===== src/rtl/tmds_pkg.sv =====
// Shared TMDS constants and scheduler types.
// Used by the symbol scheduler and the lane encoders.
package tmds_pkg;

   localparam int SYM_W = 10;
   localparam int LANES = 3;

   localparam logic [SYM_W-1:0] CTRL_00 = 10'b1101010100;
   localparam logic [SYM_W-1:0] CTRL_01 = 10'b0010101011;
   localparam logic [SYM_W-1:0] CTRL_10 = 10'b0101010100;
   localparam logic [SYM_W-1:0] CTRL_11 = 10'b1010101011;

   localparam logic [3:0] PHASE_FETCH = 4'd8;
   localparam logic [3:0] PHASE_LAST  = 4'd9;

   typedef enum logic [1:0] {
      STARTUP = 2'd0,
      RUN     = 2'd1,
      IDLE    = 2'd2
   } sched_state_t;

endpackage


===== src/rtl/symbol_phase_counter.sv =====
// Free-running 0..9 symbol phase counter with fetch/load strobes.
// Shared by the scheduler and the encoders to stay in lockstep.
module symbol_phase_counter
   import tmds_pkg::*;
(
   input  logic       clk_i,
   input  logic       rst_i,
   output logic [3:0] phase_o,
   output logic       fetch_o,
   output logic       load_o
);

   logic [3:0] phase;

   // Count 0..9 and wrap; reset realigns with the serializers.
   always_ff @(posedge clk_i) begin
      if (rst_i)
         phase <= 4'd0;
      else if (phase == PHASE_LAST)
         phase <= 4'd0;
      else
         phase <= phase + 4'd1;
   end

   assign phase_o = phase;
   assign fetch_o = (phase == PHASE_FETCH);
   assign load_o  = (phase == PHASE_LAST);

endmodule


===== src/rtl/tmds_symbol_scheduler.sv =====
// Feeds one 3-lane TMDS word per symbol period to the serializers,
// substituting idle control symbols at startup, when disabled, on underflow.
module tmds_symbol_scheduler
   import tmds_pkg::*;
#(
   parameter int unsigned      STARTUP_SYMBOLS = 16,
   parameter logic [SYM_W-1:0] CTRL_IDLE       = CTRL_00,
   parameter int unsigned      UFLOW_W         = 16
) (
   input  logic                     clk_i,
   input  logic                     rst_i,
   input  logic                     enable_i,
   input  logic                     s_valid_i,
   input  logic [LANES*SYM_W-1:0]   s_data_i,
   output logic                     s_ready_o,
   output logic [LANES*SYM_W-1:0]   d_o,
   output logic [3:0]               phase_o,
   output logic                     running_o,
   output logic                     underflow_o,
   output logic [UFLOW_W-1:0]       underflow_cnt_o
);

   localparam logic [LANES*SYM_W-1:0] IDLE_WORD = {LANES{CTRL_IDLE}};
   localparam logic [7:0] LAST_SYM = 8'(STARTUP_SYMBOLS - 1);

   sched_state_t state;
   sched_state_t state_nxt;

   logic [3:0]             phase;
   logic                   fetch;
   logic                   load;
   logic [7:0]             sym_cnt;
   logic                   last_sym;
   logic                   ready;
   logic                   take;
   logic                   miss;
   logic [LANES*SYM_W-1:0] d;
   logic                   running;
   logic                   uflow;
   logic [UFLOW_W-1:0]     ucnt;

   symbol_phase_counter u_phase (
      .clk_i   (clk_i),
      .rst_i   (rst_i),
      .phase_o (phase),
      .fetch_o (fetch),
      .load_o  (load)
   );

   assign last_sym = (sym_cnt == LAST_SYM);

   // State register; transitions only take effect at FETCH.
   always_ff @(posedge clk_i) begin
      if (rst_i)
         state <= STARTUP;
      else
         state <= state_nxt;
   end

   // Next state: enable is only looked at on FETCH.
   always_comb begin
      state_nxt = state;
      if (fetch) begin
         unique case (state)
            STARTUP: begin
               if (last_sym)
                  state_nxt = enable_i ? RUN : IDLE;
            end
            RUN: begin
               if (!enable_i)
                  state_nxt = IDLE;
            end
            IDLE: begin
               if (enable_i)
                  state_nxt = RUN;
            end
            default: state_nxt = STARTUP;
         endcase
      end
   end

   // Handshake decode: ready never looks at s_valid_i.
   always_comb begin
      ready = fetch && (state == RUN) && enable_i;
      take  = ready && s_valid_i;
      miss  = ready && !s_valid_i;
   end

   // Output word, run flag, underflow pulse/count and startup counter.
   always_ff @(posedge clk_i) begin
      if (rst_i) begin
         d       <= IDLE_WORD;
         running <= 1'b0;
         uflow   <= 1'b0;
         ucnt    <= '0;
         sym_cnt <= 8'd0;
      end else begin
         if (fetch) begin
            d       <= take ? s_data_i : IDLE_WORD;
            running <= ready;
            uflow   <= miss;
            if (miss && (ucnt != '1))
               ucnt <= ucnt + UFLOW_W'(1);
         end else if (load) begin
            uflow <= 1'b0;
         end
         if (fetch && (state == STARTUP))
            sym_cnt <= sym_cnt + 8'd1;
      end
   end

   assign s_ready_o       = ready;
   assign d_o             = d;
   assign phase_o         = phase;
   assign running_o       = running;
   assign underflow_o     = uflow;
   assign underflow_cnt_o = ucnt;

endmodule


===== config.mk =====
export PLATFORM = asap7
export DESIGN_NAME = tmds_symbol_scheduler
export DESIGN_NICKNAME = d
export VERILOG_FILES = /design/src/rtl/tmds_pkg.sv /design/src/rtl/symbol_phase_counter.sv /design/src/rtl/tmds_symbol_scheduler.sv
export SDC_FILE = /design/constraint.sdc
export NUM_CORES = 1
export LEC_CHECK = 0
export BUFFER_PORTS_ARGS = -buffer_cell BUFx4_ASAP7_75t_R
export CAP_MARGIN = 10
export CORE_MARGIN = 3
export CORE_UTILIZATION = 53
export CORNER = TC
export CTS_BUF_LIST = BUFx16f_ASAP7_75t_R
export CTS_CLUSTER_DIAMETER = 20
export DETAILED_ROUTE_END_ITERATION = 8
export PLACE_DENSITY = 0.81
export REMOVE_ABC_BUFFERS = 1
export SYNTH_ARGS = -nofsm -noshare
export SYNTH_HDL_FRONTEND = slang
export SYNTH_SLANG_ARGS = --single-unit

===== constraint.sdc =====
# times in ps, capacitances in fF
create_clock -name clk_i -period 300 [get_ports clk_i]
set_clock_uncertainty 10 [all_clocks]
set_input_delay 15 -clock clk_i [delete_from_list [all_inputs] [get_ports clk_i]]
set_output_delay 15 -clock clk_i [all_outputs]
set_load 1 [all_outputs]

==> reports/metrics.csv <==
stage;metric;value;unit
run_status;status;finished clean;
power;leakagePower;61.0;nW
route;num_vias;3284;
route;wl;1030;µm
cts;path_clk_slew;10;ps
route;dr_wl_m4;147;µm
synth;synth_xor_area_share;1.94;%
cells_and_area;antenna_cells;0;
grt;grt_pass1_vias;3085;
cells_and_area;area_growth;35.2;%
synth;ys_warn_count;1;
sta;hold_ws;4.20;ps
synth;synth_area;41.4;µm²
synth;synth_cell_types;35;
cells_and_area;drive_above_1_share;38.4;%
sta;setup_viol;0;
synth;syn_inst;330;
cells_and_area;fillers;337;
synth;synth_comb_area_leader;simple AND/OR/NAND/NOR gates;
cts;cts_root_buf;BUFx16f;
die;ioPinCount;87;
cts;clock-sinks;62;
synth;synth_top_area_cell;DFFHQNx1;
sta;post-route-min-period;287;ps
place;portBuffers;86;
route;drtIter0Drc;104;
worst_setup_path;cp_max_fo;8;
worst_setup_path;end_kind;output pin;
sta;rsz0062_at_grt;false;
die;die_area;220;µm²
flow_run;cap_violations;0;
cells_and_area;fin_nets;467;
cells_and_area;seq_area;18.1;µm²
synth;synth-simple-area-share;25.1;%
route;ant_nets;0;
route;wl_m2;314;µm
die;die_w;14.8;µm
grt;overflow;0;
synth;synth_fa_ha_area_share;0;%
sta;finalWorstSetupSlack;12.8;ps
cells_and_area;final_common_cell;BUFx4;
cts;cts_buffers;9;
worst_hold_path;min_path_type;in -> reg;
die;die_h;14.8;µm
die;core-area;73.7;µm²
sta;hold_viol;0;
sta;drv_slew;0;
die;row_count;31;
place;place.detailed.hpwl;799;µm
worst_setup_path;startpoint_type;register;
grt;grt_usage;5.52;%
cts;clock_path_buffers;2;
cts;clkLatencyLatePin;46;ps
synth;synth_top_area_share;43.7;%
die;initial_core_util;56.2;%
power;power.density;10800;nW/µm²
route;drc;0;
place;dp_slack;22.0;ps
cells_and_area;final_cell_mix;86 x BUFx4, 69 x INVx1, 62 x DFFHQNx1;
worst_setup_path;crit_arrival;262;ps
sta;worst_pin_slew;85.3;ps
cells_and_area;multi_input_area;18.8;µm²
grt;grt_pass1_wl;1580;µm
sta;fin_crit_sh;95.7;%
synth;synth_area_leaders;DFFHQNx1 44%, AO32x1 8.5%, INVx1 7.3%, AND2x2 5.7%, NAND2x1 4.9%;
cts;cts_tree;built;
sta;fmaxAchievable;3480;MHz
route;first_pass_iters;4;
sta;max_slew_margin;73.3;%
cts;htreeDepth;3;
synth;ys_seq_elements;62;
synth;synth_compound_area_share;18.3;%
route;wl_per_cell;2.06;µm
route;dr_wl_m3;451;µm
worst_setup_path;cp.required;275;ps
route;viasPerCell;6.58;
synth;syn_avg_cell_area;0.125;µm²
place;place.gp.congestion;0.548;
grt;grt_max_degree;33;
worst_setup_path;path_class;reg -> out;
power;irDropWorstVdd;0.00477;V
synth;yosysSeqAreaShare;43.7;%
==> report_power, final <==
part	internal [mW]	switching, mW
registers	0.249	0.000612
clock network	0.211	0.112
logic	0.0166	0.0136
==> worst paths after layout <==
path / start / to / slack (ps) / cells after the start
worst min-delay path: rst_i / underflow_o / 4 / 3
worst min register to register: underflow_cnt_o[10] / underflow_cnt_o[10] / 51 / 1
worst max register to register: u_phase.phase_o[1] / d_o[21] / 17 / 7
worst max-delay path: u_phase.phase_o[1] / s_ready_o / 13 / 5
==> cell type report <==
type / instances / area share [%]
inverters: 73 / 5.91
clock inverters: 6 / 0.677
repair buffers: 108 / 19.2
multi-input cells: 179 / 33.5
clock buffers: 9 / 5.16
flip-flops and latches: 62 / 32.3
well taps: 62 / 3.23
==> state kept, by name, indices dropped and copies added (netlist names) <==
register         count
d_o                 30
underflow_cnt_o     16
sym_cnt              8
u_phase.phase_o      4
state                2
running_o            1
underflow_o          1
==> metrics by stage <==
step                instance area (µm²)  setup TNS (ps)  total power [mW]  std cells  utilization (%)
floorplan                          40.1            -350             0.264        314                -
CTS                                55.4               0             0.602        493             75.2
global placement                   52.0               0             0.283        476             70.6
detailed placement                 52.0               0             0.284        476             70.6
global route                       56.0               0             0.613        499             76.0
finish                             56.0               0             0.602        499             76.0
==> per-layer routing <==
metal	global-route usage [%]	up-vias	share of wire, %
M4	3.97	74	14
M6	0	0	0
M7	0	-	0
M1	-	1330	-
M5	4.06	0	11
M3	9.66	208	44
M2	9.76	1672	31
==> cells by family (layout without fill, tap and decap cells) <==
| group | after synthesis | after routing |
|---|---|---|
| xor gates and xnor gates | 5 | 5 |
| buffers and inverters | 89 | 196 |
| AOI/OAI and AO/OA | 64 | 64 |
| and+or+nand+nor | 110 | 110 |
| DFF | 62 | 62 |
==> cell usage after synthesis <==
master / count
AND2x2: 27
AND3x1: 13
AND3x2: 1
AND4x1: 3
AND5x1: 3
AND5x2: 1
AO21x1: 13
AO221x1: 1
AO22x1: 1
AO31x2: 1
AO32x1: 30
AOI211x1: 2
AOI21x1: 3
AOI221x1: 2
BUFx2: 14
BUFx3: 1
BUFx6f: 1
DFFHQNx1: 62
INVx1: 69
INVx2: 1
INVx3: 3
NAND2x1: 23
NAND3x1: 1
NOR2x1: 6
NOR3x1: 1
OA211x2: 3
OA21x2: 1
OAI21x1: 6
OAI22x1: 1
OR2x2: 1
OR3x1: 14
OR4x1: 13
OR5x1: 3
XNOR2x2: 1
XOR2x2: 4
==> timing repair <==
action / in CTS / in global routing
resized for setup: 0 / 1
hold buffers: 1 / 0
setup buffers: 0 / 6
endpoints found under the setup margin: 1 / 1
endpoints found under the hold margin: 5 / 0
gates cloned: 1 / 0
pin swaps: 0 / 0
==> critical path: stages, from the launching register on <==
cell	delay (ps)
DFFHQNx1	59
BUFx3	26
AND5x2	46
AND3x2	36
BUFx6f	21
BUFx4	25
(Power assumes the default switching activity.)
